--- src/rtl/button_pkg.sv ---
// Shared constants and channel state type for the pushbutton conditioner.
// Build option: BTN_AUTOREPEAT_EN enables the hold counters and auto-repeat.
package button_pkg;

  localparam int NUM_PB = 4;
  localparam int DB_W   = 8;
  localparam int HOLD_W = 16;

  typedef enum logic [1:0] {
    IDLE       = 2'd0,
    PRESS_WAIT = 2'd1,
    HELD       = 2'd2,
    REL_WAIT   = 2'd3
  } ch_state_e;

endpackage

--- src/rtl/btn_channel.sv ---
// One debounced button: press/release FSM plus optional hold/repeat counter.
// Build option: BTN_AUTOREPEAT_EN builds the hold counter and repeat pulses.
module btn_channel
  import button_pkg::*;
#(
  parameter int DEBOUNCE_TICKS     = 10,
  parameter int REPEAT_DELAY_TICKS = 500,
  parameter int REPEAT_RATE_TICKS  = 150
) (
  input  logic clk_i,
  input  logic rst_i,
  input  logic tick_i,
  input  logic sync_i,
  output logic level_o,
  output logic press_o,
  output logic release_o,
  output logic repeat_o
);

  localparam logic [DB_W-1:0] DB_MAX = DB_W'(DEBOUNCE_TICKS);

  ch_state_e       state_q, state_d;
  logic [DB_W-1:0] cnt_q, cnt_d;
  logic [DB_W-1:0] cnt_inc;
  logic            settle;
  logic            level_q, level_d;
  logic            press_q, press_d;
  logic            rel_q, rel_d;

  // A run of disagreeing ticks starts at 1 from a stable state.
  assign cnt_inc = (state_q == IDLE || state_q == HELD) ?
                   DB_W'(1) : cnt_q + DB_W'(1);
  assign settle  = (cnt_inc == DB_MAX);

  always_comb begin
    state_d = state_q;
    cnt_d   = cnt_q;
    level_d = level_q;
    press_d = 1'b0;
    rel_d   = 1'b0;
    if (tick_i) begin
      unique case (state_q)
        IDLE, PRESS_WAIT: begin
          if (!sync_i) begin
            state_d = IDLE;
            cnt_d   = '0;
          end else if (settle) begin
            state_d = HELD;
            cnt_d   = '0;
            level_d = 1'b1;
            press_d = 1'b1;
          end else begin
            state_d = PRESS_WAIT;
            cnt_d   = cnt_inc;
          end
        end
        HELD, REL_WAIT: begin
          if (sync_i) begin
            state_d = HELD;
            cnt_d   = '0;
          end else if (settle) begin
            state_d = IDLE;
            cnt_d   = '0;
            level_d = 1'b0;
            rel_d   = 1'b1;
          end else begin
            state_d = REL_WAIT;
            cnt_d   = cnt_inc;
          end
        end
        default: begin
          state_d = IDLE;
          cnt_d   = '0;
        end
      endcase
    end
  end

  always_ff @(posedge clk_i) begin
    if (rst_i) begin
      state_q <= IDLE;
      cnt_q   <= '0;
      level_q <= 1'b0;
      press_q <= 1'b0;
      rel_q   <= 1'b0;
    end else begin
      state_q <= state_d;
      cnt_q   <= cnt_d;
      level_q <= level_d;
      press_q <= press_d;
      rel_q   <= rel_d;
    end
  end

  assign level_o   = level_q;
  assign press_o   = press_q;
  assign release_o = rel_q;

`ifdef BTN_AUTOREPEAT_EN
  localparam logic [HOLD_W-1:0] DLY  = HOLD_W'(REPEAT_DELAY_TICKS);
  localparam logic [HOLD_W-1:0] RATE = HOLD_W'(REPEAT_RATE_TICKS);

  logic [HOLD_W-1:0] hold_q, hold_d;
  logic [HOLD_W-1:0] rate_q, rate_d;
  logic              rep_q, rep_d;

  // hold_q stops at the delay; rate_q then paces the repeats.
  always_comb begin
    hold_d = hold_q;
    rate_d = rate_q;
    rep_d  = 1'b0;
    if (!level_q || !level_d) begin
      hold_d = '0;
      rate_d = '0;
    end else if (tick_i) begin
      if (hold_q != DLY) begin
        hold_d = hold_q + HOLD_W'(1);
        rep_d  = (hold_q + HOLD_W'(1) == DLY);
      end else if (rate_q + HOLD_W'(1) == RATE) begin
        rate_d = '0;
        rep_d  = 1'b1;
      end else begin
        rate_d = rate_q + HOLD_W'(1);
      end
    end
  end

  always_ff @(posedge clk_i) begin
    if (rst_i) begin
      hold_q <= '0;
      rate_q <= '0;
      rep_q  <= 1'b0;
    end else begin
      hold_q <= hold_d;
      rate_q <= rate_d;
      rep_q  <= rep_d;
    end
  end

  assign repeat_o = rep_q;
`else
  localparam int unused_repeat_cfg = REPEAT_DELAY_TICKS + REPEAT_RATE_TICKS;

  assign repeat_o = 1'b0;
`endif

endmodule

--- src/rtl/button_conditioner.sv ---
// Four-button conditioner: synchronizers, shared tick prescaler, channels.
// Build option: BTN_AUTOREPEAT_EN enables auto-repeat on pb_repeat.
module button_conditioner
  import button_pkg::*;
#(
  parameter int TICK_DIV           = 50000,
  parameter int DEBOUNCE_TICKS     = 10,
  parameter int REPEAT_DELAY_TICKS = 500,
  parameter int REPEAT_RATE_TICKS  = 150
) (
  input  logic              clk,
  input  logic              rst,
  input  logic [NUM_PB-1:0] pb_raw,
  output logic [NUM_PB-1:0] pb_level,
  output logic [NUM_PB-1:0] pb_press,
  output logic [NUM_PB-1:0] pb_release,
  output logic [NUM_PB-1:0] pb_repeat
);

  localparam int DIV_W = (TICK_DIV > 1) ? $clog2(TICK_DIV) : 1;
  localparam logic [DIV_W-1:0] DIV_LAST = DIV_W'(TICK_DIV - 1);

  logic [NUM_PB-1:0] sync1_q, sync2_q;
  logic [DIV_W-1:0]  div_q, div_d;
  logic              tick;

  assign tick  = (div_q == DIV_LAST);
  assign div_d = tick ? '0 : div_q + DIV_W'(1);

  always_ff @(posedge clk) begin
    if (rst) begin
      sync1_q <= '0;
      sync2_q <= '0;
      div_q   <= '0;
    end else begin
      sync1_q <= pb_raw;
      sync2_q <= sync1_q;
      div_q   <= div_d;
    end
  end

  for (genvar g = 0; g < NUM_PB; g++) begin : g_ch
    btn_channel #(
      .DEBOUNCE_TICKS    (DEBOUNCE_TICKS),
      .REPEAT_DELAY_TICKS(REPEAT_DELAY_TICKS),
      .REPEAT_RATE_TICKS (REPEAT_RATE_TICKS)
    ) u_ch (
      .clk_i    (clk),
      .rst_i    (rst),
      .tick_i   (tick),
      .sync_i   (sync2_q[g]),
      .level_o  (pb_level[g]),
      .press_o  (pb_press[g]),
      .release_o(pb_release[g]),
      .repeat_o (pb_repeat[g])
    );
  end

endmodule

--- config.mk ---
export PLATFORM = ihp-sg13g2
export DESIGN_NAME = button_conditioner
export DESIGN_NICKNAME = d
export VERILOG_FILES = /design/src/rtl/button_pkg.sv /design/src/rtl/btn_channel.sv /design/src/rtl/button_conditioner.sv
export SDC_FILE = /design/constraint.sdc
export NUM_CORES = 1
export LEC_CHECK = 0
export ABC_AREA = 1
export BUFFER_PORTS_ARGS = -buffer_cell sg13g2_buf_2
export CORE_MARGIN = 20
export CORE_UTILIZATION = 50
export DETAILED_ROUTE_END_ITERATION = 6
export MAX_ROUTING_LAYER = Metal4
export PLACE_DENSITY = 0.66
export SETUP_SLACK_MARGIN = 0.3
export SYNTH_ARGS = -nofsm -noshare
export SYNTH_HDL_FRONTEND = slang
export SYNTH_HIERARCHICAL = 1
export SYNTH_SLANG_ARGS = --single-unit
--- constraint.sdc ---
create_clock -name clk -period 2.7 [get_ports clk]
set_input_delay 0.54 -clock clk [delete_from_list [all_inputs] [get_ports clk]]
set_output_delay 0.54 -clock clk [all_outputs]
set_load 0.05 [all_outputs]
==> results of run 1 <==
-- stage by stage --
stage          area, um^2  instances
6_report             8250        592
3_3_place_gp         7830        571
3_5_place_dp         7830        571
5_1_grt              8250        592
4_1_cts              8250        592
2_1_floorplan        7610        545
-- path summary, 6_finish.rpt --
kind,from,endpoint,slack (ns),cells past startpoint
worst max-delay path,div_q[0]$_SDFF_PP0_,g_ch[3].u_ch/level_o$_SDFFE_PP0P_,1.08,9
worst min-delay path,sync1_q[2]$_SDFF_PP0_,sync2_q[2]$_SDFF_PP0_,0.26,1
worst max register to register,div_q[0]$_SDFF_PP0_,g_ch[3].u_ch/level_o$_SDFFE_PP0P_,1.08,9
worst min register to register,sync1_q[2]$_SDFF_PP0_,sync2_q[2]$_SDFF_PP0_,0.26,1
-- layout make-up --
class                   instances  share of cell area, %
tie cells                      80                   7.04
clock inverters                 4                  0.264
multi-input cells             334                   36.2
repair buffers                 37                   3.63
inverters                      44                   2.97
clock buffers                  17                   4.75
flip-flops and latches         76                   45.1
-- routing by layer --
metal   wire length, um  global-route usage (%)  up-vias  part of all wire (%)
Metal4               81                       0        0                  0.77
Metal2             5630                    14.6     1337                    53
Metal1                -                       -     1781                     -
Metal5                0                       -        -                     0
Metal3             4810                    10.1       24                    46
-- flip-flops by register name, summed over array words and instances, names as in the netlist --
register,flops
sync2_q,4
div_q,16
g_ch.u_ch/state_q,8
sync1_q,4
g_ch.u_ch/release_o,4
g_ch.u_ch/cnt_q,32
g_ch.u_ch/level_o,4
g_ch.u_ch/press_o,4
-- power by group --
group	total (mW)	internal [mW]	switching, mW
logic	0.0409	0.00856	0.0323
registers	1.53	1.53	0.00273
clock network	0.739	0.451	0.288
-- synthesized netlist by cell type --
| library cell | instances |
|---|---|
| nand2_1 | 70 |
| tiehi | 5 |
| inv_2 | 3 |
| and2_1 | 4 |
| nor2b_2 | 3 |
| nor2_1 | 56 |
| buf_1 | 11 |
| nand2_2 | 9 |
| dfrbpq_1 | 76 |
| a21oi_1 | 37 |
| a22oi_1 | 8 |
| tielo | 4 |
| nand4_1 | 14 |
| nand2b_2 | 2 |
| xor2_1 | 1 |
| or3_1 | 1 |
| inv_1 | 41 |
| o21ai_1 | 1 |
| nand2b_1 | 10 |
| nor3_2 | 7 |
| nor4_1 | 6 |
| nor3_1 | 33 |
| nor2_2 | 7 |
| nand3_1 | 47 |
| nor2b_1 | 14 |
| xnor2_1 | 4 |
-- logic make-up (layout without fill, tap and decap cells) --
| group | count (synthesis) | count (layout) | share of synthesized area (%) |
|---|---|---|---|
| AOI/OAI and AO/OA | 46 | 46 | 6.08 |
| xor gates and xnor gates | 5 | 5 | 1.02 |
| buffers and inverters | 55 | 102 | 4.58 |
| DFF | 76 | 76 | 52.5 |
| other | 9 | 80 | 0.920 |
| and+or+nand+nor | 283 | 283 | 34.9 |
==> impl_results.md, run 1 <==
* Status: complete, but fails checks
* Failing checks: fanout limit
* Post-CTS Setup Inserts at 0
* Num CTS Buffers at 17
* Iter 0 DRT Violations at approximately 150
* Core footprint at between 10,000 and 15,000 um^2
* Initial Util at roughly 53%
* Power Dens Cells at between 200 and 300 nW/um^2
* GRT Residual Overflow at 0
* CTS root buf: buf_4
* WS Path Type: flip-flop to flip-flop
* Cell mode on critical path: inv_1
* WL/cell at ~18 um
* Top post-synthesis cells by area: dfrbpq_1, nand2_1, nand3_1
* Hold Crit Class: flip-flop to flip-flop
* Routed vias at 3,142
* CP required at a little under 3 ns
* Worst path cell trace: nand2_2 -> nor3_2 -> inv_1 -> nor4_1 -> inv_1 -> buf_1 -> nor2_1 -> nand4_1 -> a21oi_1
* Pre-antenna DRT Iters at 4
* Synth area leader: dfrbpq_1
* Via density at about 5.3
* Hold_buf cts at 0
* Largest net degree at the start of global routing at 17
* All-layer global routing usage at under 10%
* Max Clk Rate at between 600 and 700 MHz
* Die H at around 160 um
* Clock tree sinks at between 70 and 80
* Max-fanout violation count at 1
* Leak at roughly 350 nW
* Die X at 159 um
* RSZ-0062 raised after global routing: no
* # setup viols final at 0
* Post-Syn Area per Cell at between 10 and 15 um^2
* I/O pin total at 22
* Post-synth top area share at 52.5%
* Slowest stage cell, crit path: nor2_1
* Die area at between 20,000 and 30,000 um^2
* Final hold violation count at 0
* Pre-CTS setup slack at 1.08 ns
* Multi-input logic area at 2980 um^2
* Setup WS post-layout at between 1 and 1.5 ns
* Post-DRT Antenna Nets at 0
* Period utilization at around 60%
* Share of cells above drive strength 1 at 11.0%
* Delay-heaviest family, CP: simple AND/OR/NAND/NOR gates
* Seq. cell area at about 3700 um^2
* Buffers on Ports at 17
* Synth Register Bits at between 70 and 80
* DP HPWL at 8.06 mm
* Slew Limit Headroom at between 80% and 90%
* Final Critical Period at 1.62 ns
* Cell variety after synth at 26
* PostCTS Resize Cnt at 0
* CTS tree: done
* Count of final max-slew check failures at 0
* Max-Cap Viols at 0
* Clock Skews at ~0.0038 ns
* Synth Cell Area at between 7000 and 8000 um^2
* Reg clk slew, reported paths at about 0.03 ns
* Syn Inst Count at approximately 470
* Antenna violations before repair at 0
* Number of global-route vias before repair at roughly 3,300
* Most frequent cells in the layout: dfrbpq_1, tiehi, nand2_1, nor2_1, nand3_1
* Slowest cell delay on critical path at roughly 0.24 ns
* Worst Path Max Fanout at 7
* N_diodes at 0
* Peak VDD IR at 0.00711 V
* H-tree lvl count at 4
* Final wirelength at between 10 and 15 mm
* # fillers at about 740
* Final Hold Slack at around 0.26 ns
* Setup TNS at 0 ns
* Area Growth Syn to Fin at 16.2%
* First-pass GRT wire length at around 18 mm
* Worst-Margin Slew at ~0.26 ns
* Power Total at around 2.3 mW
* Clk buf depth at 2
* Worst Setup Start Kind: flip-flop
* Placer Congestion at 0.599
* Clock Latency Late Sink at ~0.34 ns
* Layout net count at approximately 600
* TAP cells at 0
* Drt drc at 0
* CP bufs+invs at 3
* Crit path arrival time at between 1.5 and 2 ns
* # rows at 30
* Final core utilization at 61.3%
* Sequential area share after synthesis at between 50% and 60%
* Element type at the critical path end: flip-flop
* YS warnings at 7
Note: power is estimated with default switching activity, not from simulation.
==> run 2, diff against run 1 <==
Clock period 2.7 ns to 1.6 ns, I/O delays scaled along.
==> impl_results.md, run 2 (synthesis results as in run 1) <==
* Status: complete, but fails checks
* Failing checks: fanout limit
* Final Hold Slack at roughly 0.14 ns
* Dpl cells at between 500 and 600
* Power Total at 4.03 mW
* Worst-Margin Slew at around 0.28 ns
* Final hold violation count at 0
* Slew Limit Headroom at 89.0%
* Setup TNS at 0 ns
* Setup WS post-layout at approximately 0.18 ns
* CTS root buf: buf_4
* TAP cells at 0
* Peak VDD IR at approximately 0.0084 V
* N_diodes at 0
* Period utilization at about nine tenths
* CTS tree: done
* Initial Util at 52.8%
* Clk buf depth at 2
* Clock tree sinks at 76
* Die X at between 150 and 200 um
* Hold_buf cts at 0
* Leak at just under 300 nW
* Iter 0 DRT Violations at 197
* Worst r2r path cells at 12
* Final std cells w/o fill at 682
* I/O pin total at 22
* Final wirelength at around 12 mm
* Worst Setup Start Kind: flip-flop
* Pre-antenna DRT Iters at 4
* H-tree lvl count at 4
* Largest Register: g_ch.u_ch/cnt_q
* # rows at 30
* Most common cell after layout, fill and taps aside: buf_1
* Pre-CTS setup slack at 0.135 ns
* Buffers on Ports at 17
* Reg2reg end: g_ch[0].u_ch/cnt_q[0]$_SDFFE_PP0P_
* Drt drc at 0
* WS Path Type: flip-flop to flip-flop
* Clock Skews at between 0.006 and 0.007 ns
* Share of cells above drive strength 1 at about 22%
* Crit path launch: div_q[1]$_SDFF_PP0_
* Core footprint at between 10,000 and 15,000 um^2
* Largest net degree at the start of global routing at 17
* Placer Congestion at ~0.6
* Count of final max-slew check failures at 0
* Clock Latency Late Sink at about 0.33 ns
* Worst setup path endpoint: g_ch[0].u_ch/cnt_q[0]$_SDFFE_PP0P_
* Worst Path Max Fanout at 8
* Layout net count at a little under 700
* Largest regs: g_ch.u_ch/cnt_q: 32 flops, div_q: 16 flops, g_ch.u_ch/state_q: 8 flops
* GRT Residual Overflow at 0
* Max-fanout violation count at 1
* RSZ-0062 raised after global routing: yes
* Worst R2R Setup Slack at 0.18 ns
* Via density at 5.27
* Hold Crit Class: input port to flip-flop
* Element type at the critical path end: flip-flop
* Routed vias at 3,592
* Max-Cap Viols at 0
* Die area at ~25,000 um^2
* WL/cell at 17.7 um
* Reg clk slew, reported paths at 0.04 ns
* Die H at between 150 and 200 um
* First-pass GRT wire length at approximately 19 mm
* Crit path arrival time at 1.63 ns
* Most frequent cells in the layout: buf_1, tiehi, nand2_1, dfrbpq_1, nand3_1
* Min-delay src: pb_raw[3]
* Max Clk Rate at 703 MHz
* Antenna violations before repair at 0
* DP HPWL at 7.84 mm
* Area Growth Syn to Fin at 31.9%
* Final Critical Period at 1.42 ns
* Post-DRT Antenna Nets at 0
* # setup viols final at 0
* Num CTS Buffers at 17
* All-layer global routing usage at under 10%
* R2R Path Start: div_q[1]$_SDFF_PP0_
* Number of flip-flops in the largest register at 32
* Number of global-route vias before repair at 3,418
* CP required at 1.80 ns
* Power Dens Cells at roughly 430 nW/um^2
run 2: metal layers:
layer,track usage [%],vias to the layer above,wire length (um)
Metal1,-,1953,-
Metal2,16.6,1591,7110
Metal3,9.49,48,4760
Metal4,0,0,181
Metal5,-,-,0
run 2: repair_timing:
item                       CTS  global route
gates resized for setup     13            80
setup endpoints to repair   44            60
setup buffers               27            52
pin swaps                   16            52
run 2: per-stage QoR:
| step | utilization (%) | instance area (um^2) |
|---|---|---|
| 2_1_floorplan | - | 7650 |
| 3_3_place_gp | 58.5 | 7860 |
| 3_5_place_dp | 58.5 | 7860 |
| 4_1_cts | 64.0 | 8600 |
| 5_1_grt | 69.6 | 9360 |
| 6_report | 69.6 | 9360 |
run 2: final cells by class:
type,instances,area (um^2)
clock buffers,28,472
clock inverters,4,21.8
fillers,679,4090
inverters,44,290
multi-input cells,334,3200
flip-flops and latches,76,3750
tie cells,80,581
repair buffers,116,1040
run 2: worst max-delay path, cell delays in order, from the launching register on:
cell and delay (ns):
dfrbpq_1 0.19, nand2_2 0.07, nor3_2 0.14, buf_1 0.11
inv_2 0.03, nor4_2 0.15, buf_4 0.18, inv_4 0.04
nor2_2 0.09, buf_8 0.10, buf_1 0.08, nand2_2 0.05
a21oi_2 0.06
run 2: worst min path at each step:
stage / slack, ns / to / depth (start not counted)
detailed placement: 0.25 / sync2_q[3]$_SDFF_PP0_ / 1
floorplan: 0.25 / sync2_q[0]$_SDFF_PP0_ / 1
finish: 0.14 / sync1_q[3]$_SDFF_PP0_ / 2
global route: 0.11 / sync1_q[3]$_SDFF_PP0_ / 2
global placement: 0.25 / sync2_q[3]$_SDFF_PP0_ / 1
CTS: 0.12 / sync1_q[3]$_SDFF_PP0_ / 2
run 2: power breakdown:
group          total, mW  switching (mW)  internal (mW)
Sequential          2.59         0.00545           2.59
Combinational     0.0776          0.0586         0.0189
Clock               1.36           0.523          0.837
Total               4.03           0.587           3.44
==> run 3, diff against run 2 <==
Settings changed: PLACE_DENSITY 0.66 to 0.7.
==> impl_results.md, run 3 (synthesis results as in run 1) <==
* Status: complete, but fails checks
* Failing checks: fanout limit
* Antenna violations before repair at 0
* Final std cells w/o fill at 690
* Leak at about 300 nW
* Clock tree sinks at 76
* Routed vias at roughly 3,800
* Placer Congestion at 0.601
* Final core utilization at approximately 69%
* Element type at the critical path end: flip-flop
* CP required at around 1.8 ns
* Number of global-route vias before repair at between 3,000 and 4,000
* Setup TNS at 0 ns
* WS Path Type: flip-flop to flip-flop
* Sw frac at between 10% and 20%
* N_diodes at 0
* # setup viols final at 0
* Largest Register: g_ch.u_ch/cnt_q
* Worst path cell trace: nand2_2 -> nor3_2 -> nand4_1 -> buf_1 -> nand2_1 -> nor2_2 -> nor2_2 -> nand3_1 -> buf_1 -> nor4_2
* Slowest stage cell, crit path: dfrbpq_2
* TAP cells at 0
* Final Cell Area at 9300 um^2
* DP Area at just under 8000 um^2
* Slowest cell delay on critical path at ~0.21 ns
* Pint at between 3 and 4 mW
* Flop pwr share at between 60 and 70%
* Post-DRT Antenna Nets at 0
* Final Critical Period at approximately 1.4 ns
* Buffers on Ports at 17
* Worst-Margin Slew at ~0.27 ns
* Max-Cap Viols at 0
* CTS root buf: buf_4
* Number of flip-flops in the largest register at 32
* Count of final max-slew check failures at 0
* Most frequent cells in the layout: buf_1, tiehi, nand2_1, dfrbpq_1, nand3_1
* Max-fanout violation count at 1
* Pre-antenna DRT Iters at 4
* Peak VDD IR at slightly below 0.008 V
* # rows at 30
* Power Total at ~4 mW
* DP HPWL at around 8.5 mm
* Period utilization at a little under nine tenths
* Iter 0 DRT Violations at 298
* Share of cells above drive strength 1 at 21.6%
* Crit path arrival time at between 1.5 and 2 ns
* Slew Limit Headroom at between 80% and 90%
* Hold Crit Class: input port to flip-flop
* H-tree lvl count at 4
* Most common cell after layout, fill and taps aside: buf_1
* WL/cell at 19.1 um
* Gate power share at 1.9%
* Drt drc at 0
* RSZ-0062 raised after global routing: yes
* Die area at between 20,000 and 30,000 um^2
* Area Growth Syn to Fin at 31.1%
* I/O pin total at 22
* Power Dens Cells at between 400 and 500 nW/um^2
* Clk buf depth at 2
* Via density at between 5 and 6
* GRT Residual Overflow at 0
* CP bufs+invs at 2
* Clock Latency Late Sink at roughly 0.34 ns
* Max Clk Rate at around 730 MHz
* Worst Path Max Fanout at 5
* Final Hold Slack at ~0.13 ns
* Core footprint at roughly 13,000 um^2
* CTS tree: done
* Clock Skews at about 0.0073 ns
* Die X at 159 um
* Setup WS post-layout at approximately 0.23 ns
* Largest net degree at the start of global routing at 17
* All-layer global routing usage at ~9.3%
* Die H at approximately 160 um
* Clock power share at between 30% and 40%
* Pre-CTS setup slack at 0.105 ns
* P_sw at slightly below 0.6 mW
* First-pass GRT wire length at about 20 mm
* Dpl cells at between 500 and 600
* Initial Util at between 50% and 60%
* Worst Setup Start Kind: flip-flop
* Num CTS Buffers at 17
* Delay-heaviest family, CP: simple AND/OR/NAND/NOR gates
* Layout net count at roughly 680
* Largest regs: g_ch.u_ch/cnt_q: 32 flops, div_q: 16 flops, g_ch.u_ch/state_q: 8 flops
* Final hold violation count at 0
* Final wirelength at roughly 13 mm
* Reg clk slew, reported paths at approximately 0.03 ns
-- run 3: cell count changes in the layout (fill, tap and decap cells not counted), moves of 4 or more --
cell,delta
nand2_1,+4
inv_1,+4
nand2_2,-4
dfrbpq_1,-5
buf_8,-5
buf_1,+7
dfrbpq_2,+5
buf_2,+6
a21oi_1,+4
a21oi_2,-4
-- run 3: layer usage --
metal / vias to the layer above / routed length (um) / global-route usage [%]
Metal1: 1973 / - / -
Metal2: 1651 / 7250 / 17.8
Metal3: 135 / 5200 / 9.79
Metal4: 0 / 724 / 0.178
Metal5: - / 0 / -
-- run 3: cell type report --
cell class	instances	area [um^2]
multi-input cells	334	3180
tie cells	80	581
clock buffers	28	472
clock inverters	4	21.8
inverters	44	261
flip-flops and latches	76	3760
fillers	683	4140
repair buffers	124	1030
-- run 3: worst paths after layout --
| check | from | end | slack [ns] | depth (start not counted) |
|---|---|---|---|---|
| setup / recovery | g_ch[0].u_ch/cnt_q[1]$_SDFFE_PP0P_ | g_ch[0].u_ch/release_o$_SDFF_PP0_ | 0.23 | 10 |
| hold / removal | pb_raw[0] | sync1_q[0]$_SDFF_PP0_ | 0.13 | 2 |
| setup reg to reg | g_ch[0].u_ch/cnt_q[1]$_SDFFE_PP0P_ | g_ch[0].u_ch/release_o$_SDFF_PP0_ | 0.23 | 10 |
| hold reg to reg | sync1_q[1]$_SDFF_PP0_ | sync2_q[1]$_SDFF_PP0_ | 0.26 | 1 |
-- run 3: power by group through the flow --
stage	logic [mW]	clock network, mW	registers, mW
2_1_floorplan	0.0513	0	2.61
5_1_grt	0.0874	1.48	2.59
4_1_cts	0.0691	1.40	2.59
3_5_place_dp	0.0674	0	2.62
6_report	0.0776	1.37	2.59
3_3_place_gp	0.0668	0	2.62
-- run 3: timing repair --
action	in CTS	in global routing
setup buffers	47	36
endpoints found under the setup margin	50	62
endpoints found under the hold margin	0	0
pin swaps	38	46
hold buffers	0	0
resized for setup	28	55
